**src/rtl/spi_packet_tx.sv**
```systemverilog
// SPI initiator: serialises one tone-generator configuration packet MSB first
// on cs/sck/sdi, framing it with cs high and a trailing CLK_DIV-cycle tail.
module spi_packet_tx #(
    parameter int NUM_TRACKS  = 1,
    parameter int PACKET_SIZE = 24,
    parameter int CLK_DIV     = 4
) (
    input  logic                              clk,
    input  logic                              reset,
    input  logic                              start,
    input  logic [PACKET_SIZE*NUM_TRACKS-1:0] packet_in,
    output logic                              busy,
    output logic                              done,
    output logic                              cs,
    output logic                              sck,
    output logic                              sdi
);

    // state | meaning
    // IDLE  | waiting for start; done pulses here for one cycle after TAIL
    // LOW   | sck low, sdi set up for the coming rising edge
    // HIGH  | sck high, receiver samples sdi on entry to this state
    // TAIL  | cs held high with sck low before cs falls and the receiver latches

    localparam int N  = PACKET_SIZE * NUM_TRACKS;
    localparam int BW = (N > 1) ? $clog2(N) : 1;
    localparam int PW = (CLK_DIV > 1) ? $clog2(CLK_DIV) : 1;

    typedef enum logic [1:0] {
        IDLE = 2'd0,
        LOW  = 2'd1,
        HIGH = 2'd2,
        TAIL = 2'd3
    } state_t;

    state_t          state_q;
    logic [N-1:0]    sreg_q;
    logic [BW-1:0]   bit_q;
    logic [PW-1:0]   phase_q;
    logic            busy_q;
    logic            done_q;
    logic            cs_q;
    logic            sck_q;
    logic            sdi_q;

    logic [N-1:0]    sreg_d;
    logic            phase_last;
    logic            bit_last;

    // Shifted copy is used so the next bit is taken from bit N-1 even when N=1.
    assign sreg_d     = sreg_q << 1;
    assign phase_last = (phase_q == PW'(CLK_DIV - 1));
    assign bit_last   = (bit_q == BW'(N - 1));

    always_ff @(posedge clk) begin
        if (!reset) begin
            state_q <= IDLE;
            sreg_q  <= '0;
            bit_q   <= '0;
            phase_q <= '0;
            busy_q  <= 1'b0;
            done_q  <= 1'b0;
            cs_q    <= 1'b0;
            sck_q   <= 1'b0;
            sdi_q   <= 1'b0;
        end else begin
            done_q <= 1'b0;
            case (state_q)
                IDLE: begin
                    if (start) begin
                        sreg_q  <= packet_in;
                        cs_q    <= 1'b1;
                        busy_q  <= 1'b1;
                        sck_q   <= 1'b0;
                        sdi_q   <= packet_in[N-1];
                        bit_q   <= '0;
                        phase_q <= '0;
                        state_q <= LOW;
                    end
                end
                LOW: begin
                    if (phase_last) begin
                        sck_q   <= 1'b1;
                        phase_q <= '0;
                        state_q <= HIGH;
                    end else begin
                        phase_q <= phase_q + 1'b1;
                    end
                end
                HIGH: begin
                    if (phase_last) begin
                        sck_q   <= 1'b0;
                        phase_q <= '0;
                        if (!bit_last) begin
                            sreg_q  <= sreg_d;
                            sdi_q   <= sreg_d[N-1];
                            bit_q   <= bit_q + 1'b1;
                            state_q <= LOW;
                        end else begin
                            sdi_q   <= 1'b0;
                            state_q <= TAIL;
                        end
                    end else begin
                        phase_q <= phase_q + 1'b1;
                    end
                end
                TAIL: begin
                    if (phase_last) begin
                        cs_q    <= 1'b0;
                        busy_q  <= 1'b0;
                        done_q  <= 1'b1;
                        phase_q <= '0;
                        state_q <= IDLE;
                    end else begin
                        phase_q <= phase_q + 1'b1;
                    end
                end
                default: state_q <= IDLE;
            endcase
        end
    end

    assign busy = busy_q;
    assign done = done_q;
    assign cs   = cs_q;
    assign sck  = sck_q;
    assign sdi  = sdi_q;

endmodule
```
**config.mk**
```make
export PLATFORM = ihp-sg13g2
export DESIGN_NAME = spi_packet_tx
export DESIGN_NICKNAME = d
export VERILOG_FILES = /design/src/rtl/spi_packet_tx.sv
export SDC_FILE = /design/constraint.sdc
export NUM_CORES = 1
export LEC_CHECK = 0
export BUFFER_PORTS_ARGS = -buffer_cell sg13g2_buf_4
export CAP_MARGIN = 10
export CORE_ASPECT_RATIO = 0.5
export CORE_MARGIN = 20
export CORE_UTILIZATION = 38
export DETAILED_ROUTE_END_ITERATION = 7
export HOLD_SLACK_MARGIN = 0.15
export PLACE_DENSITY = 0.59
export SKIP_CTS_REPAIR_TIMING = 1
export SLEW_MARGIN = 40
export SYNTH_ARGS = -nofsm -noshare
export SYNTH_HDL_FRONTEND = slang
export SYNTH_SLANG_ARGS = --single-unit
```
**constraint.sdc**
```tcl
create_clock -name clk -period 2.8 [get_ports clk]
set_input_delay 0.42 -clock clk [delete_from_list [all_inputs] [get_ports clk]]
set_output_delay 0.42 -clock clk [all_outputs]
set_load 0.01 [all_outputs]
```
==> results.json, run 1 <==
{
  "ir_worst_vdd_v": 0.0101,
  "grt_max_degree": 9,
  "fmax_mhz": 646,
  "powerDensity_mw_per_mm2": 266,
  "ys_top_cells_by_area": "dfrbpq_1 (46%), mux2_2 (9.9%), o21ai_1 (7.4%), nand4_1 (6.8%), nand2_1 (4.9%)",
  "insertion_delay_ns": 0.17,
  "area_delta_synth_final_pct": 19.0,
  "final_nets": 319,
  "fp.coreArea_mm2": 0.00963,
  "drv_slew": 0,
  "seq_area_frac_synth_pct": 46.2,
  "finalHoldViolations": 0,
  "clk_path_buf_depth": 2,
  "die_w_um": 182,
  "finalWirelength_um": 6340,
  "io_pins": 32,
  "fillers": 584,
  "antenna_found_initial": 0,
  "multi_input_area_mm2": 0.00165,
  "htree_levels": 3,
  "period_needed_ns": 1.55,
  "numCtsBuffers": 9,
  "drt-initial-drc-count": 113,
  "num_rows": 18,
  "critPathLaunchType": "flip-flop",
  "cp_slowest_cell": "dfrbpq_1",
  "tightest_slew_ns": 0.269,
  "wl_per_cell_um": 21.6,
  "gp_congestion": 0.501,
  "clk_pin_slew_ns": 0.03,
  "grt_pass1_wl_um": 10500,
  "hold_end": "sreg_q[0]",
  "syn-cell-area_mm2": 0.00382,
  "start_util_pct": 39.7,
  "cp_top_family": "buffers and inverters",
  "cts_sinks": 36,
  "cap_violations": 0,
  "cp_num_buf_inv": 4,
  "cp_common_cell": "buf_1",
  "power_mw": 1.21,
  "drt-vias-per-instance": 5.66,
  "endpoint_kind": "flip-flop",
  "min_path_type": "reg -> reg",
  "yosysMostFrequentCell": "dfrbpq_1",
  "yosys.area.top_type": "dfrbpq_1",
  "rsz0062_at_grt": "false",
  "p_leak_nw": 340,
  "netlist_instances": 214,
  "ys_top_cells_by_count": "dfrbpq_1 (36), o21ai_1 (31), nand2_1 (26)",
  "cp_slowest_stage_delay_ns": 0.21,
  "finalCritPeriodShare_pct": 55.3,
  "hpwl_um": 4870,
  "ff2ff_setup_slack_ns": 1.25,
  "cp_cell_sequence": "buf_1 -> nand2b_1 -> or3_1 -> buf_1 -> buf_1 -> buf_1 -> nand4_1 -> o21ai_1",
  "reg2reg_to": "sreg_q[10]",
  "gr-total-overflow": 0,
  "vias": 1664,
  "metal2Wirelength_um": 3280,
  "cts_tree": "built",
  "synth_top_area_share_pct": 46.2,
  "port_buffers": 31,
  "drc_errors": 0,
  "hold_depth": 2,
  "r2r_start": "state_q[1]",
  "dr.pass1.iters": 4,
  "relSlewSlack_pct": 89.3,
  "synth-warning-count": 1,
  "wl_metal4_um": 107,
  "wl_metal3_um": 2950,
  "critical_path_required_ns": 2.84,
  "synth_flop_cell": "dfrbpq_1",
  "root_buffer": "buf_8",
  "hold_path_startpoint": "sreg_q[0]",
  "reg2reg_depth": 8,
  "regArea_mm2": 0.00176,
  "n_antenna_cell": 0,
  "synth.avg_cell_area_um2": 17.9,
  "ys_types": 32,
  "drive_above_1_share_pct": 20.7,
  "cp_max_fo": 8,
  "track_usage_pct": 4.57,
  "die_y_um": 111,
  "nWellTaps": 0,
  "drv_fanout": 0,
  "worst-setup-path-type": "reg -> reg",
  "synth_seq_cells": 36,
  "grt_pass1_vias": 1764,
  "die_area_mm2": 0.0202,
  "finalSetupViolations": 0,
  "setup_tns_ns": 0,
  "skew_ns": 0.00245,
  "critical_path_arrival_ns": 1.59,
  "status": "complete, no violations",
  "ant_nets": 0
}
[cells by family (layout without fill, tap and decap cells)]
kind of cell / count (synthesis) / count (layout) / synth area share (%)
other cells: 1 / 36 / 0.190
xor+xnor: 1 / 1 / 0.380
flops: 36 / 36 / 46.2
simple gates: 84 / 84 / 20.4
mux: 22 / 22 / 11.3
compound gates: 45 / 45 / 11.2
buf+inv: 25 / 70 / 10.4
[through the flow]
step                setup slack, ns  instance area [um^2]  instances  util, %  hold slack, ns
floorplan                      1.66                  4080        249        -           0.271
global placement               1.22                  4310        281     44.8           0.283
detailed placement             1.16                  4310        281     44.8           0.288
CTS                            1.23                  4550        294     47.2           0.295
global route                   1.10                  4550        294     47.2           0.307
finish                         1.25                  4550        294     47.2           0.292
[worst max-delay path by stage]
stage,startpoint,to,slack [ns],depth (start not counted)
2_1_floorplan,reset,sreg_q[0],1.66,4
3_3_place_gp,start,sreg_q[0],1.22,8
3_5_place_dp,start,sreg_q[5],1.16,8
4_1_cts,state_q[1],sreg_q[10],1.23,8
5_1_grt,phase_q[0],sreg_q[4],1.10,7
6_report,state_q[1],sreg_q[10],1.25,8
[worst min-delay path, cell delays in order (launching register included)]
cell and delay, ns:
dfrbpq_1 0.18, nand2_1 0.04, o21ai_1 0.05
[layout by cell type (no fill, tap or decap)]
cell	instances
dfrbpq_1	36
tiehi	36
o21ai_1	31
buf_4	31
nand2_1	26
nand4_1	24
buf_1	23
mux2_2	19
a21oi_1	10
buf_8	9
nand3_1	7
inv_1	7
nand2b_1	6
nor2_1	5
nand3b_1	3
nor2b_1	3
mux2_1	3
and2_1	2
and3_1	2
a221oi_1	2
a21oi_2	1
nand2_2	1
or3_1	1
or2_1	1
nor3_1	1
nor4_1	1
xor2_1	1
a22oi_1	1
or4_1	1
[routing by layer]
layer | share of wire, % | vias to the layer above | GRT usage (%)
Metal3 | 47 | 30 | 7.51
Metal2 | 52 | 716 | 11.3
Metal5 | 0 | - | 0
Metal1 | - | 918 | -
Metal4 | 1.7 | 0 | 0
[power breakdown]
group	internal (mW)	switching (mW)	total, mW
logic	0.0477	0.0456	0.0933
clock network	0.240	0.138	0.378
registers	0.730	0.0101	0.740
[registers in the layout (all words and copies together), names as in the netlist]
signal   flops
done         1
sdi          1
phase_q      2
state_q      2
sck          1
bit_q        5
cs           1
sreg_q      23
[layout make-up]
type	count	area share, %
clock buffer	9	4.67
timing repair buffer	54	13.6
inverter	3	0.359
tie	36	5.75
multi-input combinational	152	36.4
sequential	36	38.8
clock inverter	4	0.479
(Power assumes the default switching activity.)
==> run 2, diff against run 1 <==
Settings changed: ABC_AREA set to 1.
Clock period 2.8 ns to 1.5 ns, I/O delays scaled along.
==> run 2 against run 1 <==
Combinational power rose to 2.8 times the previous value. Utilization up 3.9 points. Cell count increased by 21%. Highest routed layer unchanged.
==> results.json, run 2 <==
{
  "setup_tns_ns": 0,
  "wl_metal4_um": 18,
  "rsz0062_at_grt": "false",
  "p_leak_nw": 290,
  "area_delta_synth_final_pct": 24.0,
  "status": "complete, no violations",
  "gr-max-usage-layer": "Metal2",
  "largestRegisters": "sreg_q: 23 flops, bit_q: 5 flops",
  "drc_errors": 0,
  "syn-cell-area_mm2": 0.00367,
  "drv_slew": 0,
  "finalHoldViolations": 0,
  "cp_slowest_cell": "dfrbpq_1",
  "largest_reg_flops": 23,
  "fmax_mhz": 812,
  "dpl.cell_count": 342,
  "cp_num_buf_inv": 1,
  "grt_pass1_vias": 1833,
  "wl_per_cell_um": 17.6,
  "grt_use_metal3_pct": 7.66,
  "n_antenna_cell": 0,
  "cp_max_fo": 8,
  "powerDensity_mw_per_mm2": 524,
  "grt_max_degree": 9,
  "crit_start": "state_q[1]",
  "cts_sinks": 36,
  "final_cell_mix": "nand2_1 (99), dfrbpq_1 (36), tiehi (36)",
  "tightest_slew_ns": 0.178,
  "cp_num_cells": 7,
  "num_rows": 17,
  "clk_path_buf_depth": 2,
  "fp.coreArea_mm2": 0.00891,
  "die_w_um": 179,
  "cts_tree": "built",
  "io_pins": 32,
  "hold_depth": 3,
  "endpoint_kind": "flip-flop",
  "cp_top_family": "simple AND/OR/NAND/NOR gates",
  "pre_cts_slack_ns": 0.270,
  "hold_path_startpoint": "reset",
  "ir_worst_vdd_v": 0.0176,
  "vias": 1754,
  "wl_metal3_um": 2750,
  "skew_ns": 0.00180,
  "finalSetupViolations": 0,
  "critical_path_required_ns": 1.54,
  "cp_slowest_stage_delay_ns": 0.26,
  "critical_path_arrival_ns": 1.27,
  "drv_fanout": 0,
  "reg2reg_depth": 7,
  "synth_seq_cells": 36,
  "min_path_type": "in -> reg",
  "numCtsBuffers": 9,
  "synth_compound_area_share_pct": 14.8,
  "gr-total-overflow": 0,
  "die_y_um": 109,
  "final_nets": 380,
  "period_needed_ns": 1.23,
  "drive_above_1_share_pct": 14.4,
  "antenna_found_initial": 0,
  "synthSimpleGateAreaFrac_pct": 26.8,
  "r2r_start": "state_q[1]",
  "clk_pin_slew_ns": 0.03,
  "top_register": "sreg_q",
  "synth.avg_cell_area_um2": 13.5,
  "metal4_usage_pct": 0,
  "use_metal2_pct": 11.4,
  "synth-warning-count": 1,
  "cap_violations": 0,
  "seq_area_frac_synth_pct": 48.1,
  "root_buffer": "buf_8",
  "finalWirelength_um": 6250,
  "synth_xor_area_share_pct": 0,
  "start_util_pct": 41.2,
  "cp_cell_sequence": "nand2_2 -> nor2_1 -> nor2_2 -> nor2_2 -> buf_1 -> nand2_1 -> a21oi_1",
  "htree_levels": 3,
  "netlist_instances": 272,
  "ys_types": 19,
  "cp_common_cell": "nor2_2",
  "gp_congestion": 0.468,
  "hpwl_um": 4910,
  "synth_comb_area_leader": "simple AND/OR/NAND/NOR gates",
  "setup_ws_ns": 0.268,
  "metal2Wirelength_um": 3470,
  "track_usage_pct": 4.67,
  "critPathLaunchType": "flip-flop",
  "port_buffers": 31,
  "insertion_delay_ns": 0.17,
  "mostFrequentLayoutCell": "nand2_1",
  "nWellTaps": 0,
  "worst-setup-path-type": "reg -> reg",
  "ys_top_cells_by_count": "nand2_1 (99), dfrbpq_1 (36), a21oi_1 (34)",
  "finalCritPeriodShare_pct": 82.1,
  "drt-initial-drc-count": 47,
  "grt_pass1_wl_um": 10600,
  "yosysMostFrequentCell": "nand2_1",
  "ant_nets": 0,
  "synth_top_area_share_pct": 48.1,
  "synth_flop_cell": "dfrbpq_1",
  "relSlewSlack_pct": 92.9,
  "drt-vias-per-instance": 4.94,
  "ys_top_cells_by_area": "dfrbpq_1 (48%), nand2_1 (20%), a21oi_1 (8.4%), o21ai_1 (6.4%), inv_1 (4.5%)",
  "synthMuxAreaShare_pct": 0,
  "post-route-util_pct": 51.0,
  "yosys.area.top_type": "dfrbpq_1",
  "die_area_mm2": 0.0196,
  "final_cells": 355,
  "dr.pass1.iters": 4
}
-- run 2: changes by cell type after synthesis, sizes merged, moves of 5 or more --
cell	delta
a21oi	+23
nor2	+11
buf	-5
inv	+29
o21ai	-5
nand2	+75
nand4	-24
mux2	-22
-- run 2: path summary, 6_finish.rpt --
| kind | to | slack (ns) |
|---|---|---|
| hold / removal | bit_q[2] | 0.24 |
| hold reg to reg | phase_q[1] | 0.30 |
| setup reg to reg | sreg_q[16] | 0.27 |
| setup / recovery | sreg_q[16] | 0.27 |
-- run 2: layout make-up --
type                            instances  area [um^2]
Clock inverter                          4         21.8
Sequential cell                        36         1760
Tie cell                               36          261
Fill cell                             543         4360
Clock buffer                            9          212
Inverter                               32          181
Multi-Input combinational cell        189         1530
Timing Repair Buffer                   49          584
-- run 2: stage by stage --
stage / instance area, um^2 / power, mW / hold WS [ns]
2_1_floorplan: 3920 / 1.61 / 0.272
3_3_place_gp: 4320 / 1.68 / 0.286
3_5_place_dp: 4320 / 1.69 / 0.296
4_1_cts: 4550 / 2.41 / 0.228
5_1_grt: 4550 / 2.50 / 0.231
6_report: 4550 / 2.38 / 0.236
-- run 2: kinds of logic after synthesis --
| group | after synthesis |
|---|---|
| other cells | 1 |
| flops | 36 |
| simple gates | 129 |
| buf+inv | 46 |
| compound gates | 60 |
-- run 2: report_power, final --
group / switching, mW / internal [mW]
registers: 0.0272 / 1.38
clock network: 0.261 / 0.448
logic: 0.152 / 0.110
-- run 2: worst min-delay path, stage by stage --
cell and delay [ns]:
buf_4 0.07, nand2_1 0.04, nor2_1 0.03
-- run 2: metal layers --
layer	up-vias	share of wire, %
Metal5	-	0
Metal3	2	44
Metal1	1008	-
Metal4	0	0.29
Metal2	744	56
==> run 3, diff against run 2 <==
Settings changed: ABC_AREA 1 to 0.
Clock period 1.5 ns to 1.28 ns, I/O delays scaled along.
==> run 3 against run 2 <==
Register-to-register slack got worse by 0.16 ns. Cell area rose by 2.6%. Die area grew 2.9%. Cell count is 14% lower. Critical path depth unchanged. Critical path type unchanged. Largest cell class unchanged. Highest routed layer unchanged.
==> results.json, run 3 (synthesis gave the netlist of run 1 again) <==
{
  "status": "complete, no violations",
  "fmax_mhz": 853,
  "drv_fanout": 0,
  "powerDensity_mw_per_mm2": 573,
  "hold_path_startpoint": "packet_in[0]",
  "numCtsBuffers": 9,
  "io_pins": 32,
  "relSlewSlack_pct": 91.0,
  "gp_congestion": 0.493,
  "ant_nets": 0,
  "cts_sinks": 36,
  "rsz0062_at_grt": "false",
  "r2r_start": "state_q[0]",
  "fp.coreArea_mm2": 0.00963,
  "hold_depth": 3,
  "finalHoldViolations": 0,
  "die_y_um": 111,
  "cp_slowest_cell": "dfrbpq_1",
  "use_metal2_pct": 11.5,
  "finalSetupViolations": 0,
  "start_util_pct": 39.7,
  "wl_per_cell_um": 21.6,
  "gr-total-overflow": 0,
  "die_w_um": 182,
  "vias": 1714,
  "dr.pass1.iters": 4,
  "insertion_delay_ns": 0.17,
  "root_buffer": "buf_8",
  "reg2reg_depth": 7,
  "critical_path_arrival_ns": 1.21,
  "critPathLaunchType": "flip-flop",
  "p_comb_share_pct": 8.0,
  "grt_max_degree": 9,
  "endpoint_kind": "flip-flop",
  "die_area_mm2": 0.0202,
  "drv_slew": 0,
  "grt_pass1_wl_um": 11100,
  "cp_max_fo": 8,
  "skew_ns": 0.00268,
  "num_rows": 18,
  "p_leak_nw": 337,
  "hold_end": "sreg_q[0]",
  "reg2reg_to": "sreg_q[17]",
  "drc_errors": 0,
  "htree_levels": 3,
  "metal4_usage_pct": 0,
  "antenna_found_initial": 0,
  "wl_metal4_um": 61,
  "drt-initial-drc-count": 90,
  "cts_tree": "built",
  "power_mw": 2.67,
  "pre_cts_slack_ns": 0.124,
  "cp_slowest_stage_delay_ns": 0.22,
  "cap_violations": 0,
  "clk_pin_slew_ns": 0.03,
  "seqPwrFrac_pct": 60.5,
  "min_path_type": "in -> reg",
  "grt_pass1_vias": 1834,
  "drt-vias-per-instance": 5.62,
  "p_clk_share_pct": 31.5,
  "worst-setup-path-type": "reg -> reg",
  "switching_share_pct": 16.5,
  "nWellTaps": 0,
  "post-route-util_pct": 48.5,
  "top_register": "sreg_q",
  "critical_path_required_ns": 1.32,
  "metal2Wirelength_um": 3490,
  "n_antenna_cell": 0,
  "largestRegisters": "sreg_q: 23 flops, bit_q: 5 flops",
  "wl_metal3_um": 3050,
  "port_buffers": 31,
  "setup_tns_ns": 0,
  "drive_above_1_share_pct": 22.0,
  "finalWirelength_um": 6600,
  "track_usage_pct": 4.76,
  "largest_reg_flops": 23,
  "ir_worst_vdd_v": 0.00364,
  "final_cell_mix": "dfrbpq_1 (36), tiehi (36), buf_4 (34)",
  "clk_path_buf_depth": 2,
  "gr-max-usage-layer": "Metal2",
  "finalCritPeriodShare_pct": 91.6,
  "ff2ff_setup_slack_ns": 0.11,
  "tightest_slew_ns": 0.226,
  "grt_use_metal3_pct": 7.97,
  "p_sw_uw": 442,
  "p_int_mw": 2.23,
  "final_nets": 330,
  "setup_ws_ns": 0.108,
  "cp_cell_sequence": "nand2b_1 -> buf_8 -> buf_4 -> buf_1 -> mux2_2 -> nand4_1 -> o21ai_1",
  "hpwl_um": 5130,
  "area_delta_synth_final_pct": 22.2,
  "period_needed_ns": 1.17
}
[run 3: changes by cell type in the layout (fill, tap and decap cells not counted), moves of 7 or more]
| cell | change |
|---|---|
| a21oi_1 | -24 |
| buf_1 | +12 |
| inv_1 | -27 |
| mux2_2 | +19 |
| nand2_1 | -73 |
| nand4_1 | +24 |
| nor2_1 | -7 |
[run 3: power by group through the flow]
stage | combinational, mW | clock (mW) | sequential [mW]
after floorplan | 0.159 | 0 | 1.62
final | 0.214 | 0.842 | 1.62
after global routing | 0.238 | 0.910 | 1.62
after CTS | 0.213 | 0.859 | 1.62
after global placement | 0.210 | 0 | 1.63
after detailed placement | 0.212 | 0 | 1.63
[run 3: layout make-up]
| type | instances | area [um^2] |
|---|---|---|
| Clock inverter | 4 | 21.8 |
| Tie cell | 36 | 261 |
| Timing Repair Buffer | 65 | 738 |
| Fill cell | 554 | 4970 |
| Clock buffer | 9 | 212 |
| Sequential cell | 36 | 1760 |
| Multi-Input combinational cell | 152 | 1650 |
| Inverter | 3 | 16.3 |
[run 3: metal layers]
metal   vias up  part of all wire, %
Metal1      940                    -
Metal3       17                   46
Metal5        -                    0
Metal4        0                 0.92
Metal2      757                   53
[run 3: worst max-delay path by stage]
stage | startpoint | end | slack, ns | cells after the start
finish | state_q[0] | sreg_q[17] | 0.11 | 7
CTS | state_q[1] | sreg_q[17] | 0.11 | 7
global placement | phase_q[0] | sreg_q[18] | 0.15 | 6
detailed placement | state_q[1] | sreg_q[17] | 0.12 | 7
global route | phase_q[0] | sreg_q[18] | 0.01 | 6
floorplan | bit_q[3] | sreg_q[11] | 0.22 | 7
[run 3: through the flow]
step	hold slack, ns	cell area (um^2)	cells
finish	0.204	4670	305
floorplan	0.271	4080	249
CTS	0.193	4660	304
global placement	0.281	4430	291
detailed placement	0.288	4430	291
global route	0.205	4670	305
[run 3: critical path, delay by kind of cell (launching register included)]
| kind | cells | cell delay, ns |
|---|---|---|
| AOI/OAI and AO/OA | 1 | 0.06 |
| buffers and inverters | 3 | 0.35 |
| DFF | 1 | 0.22 |
| muxes | 1 | 0.16 |
| and+or+nand+nor | 2 | 0.25 |
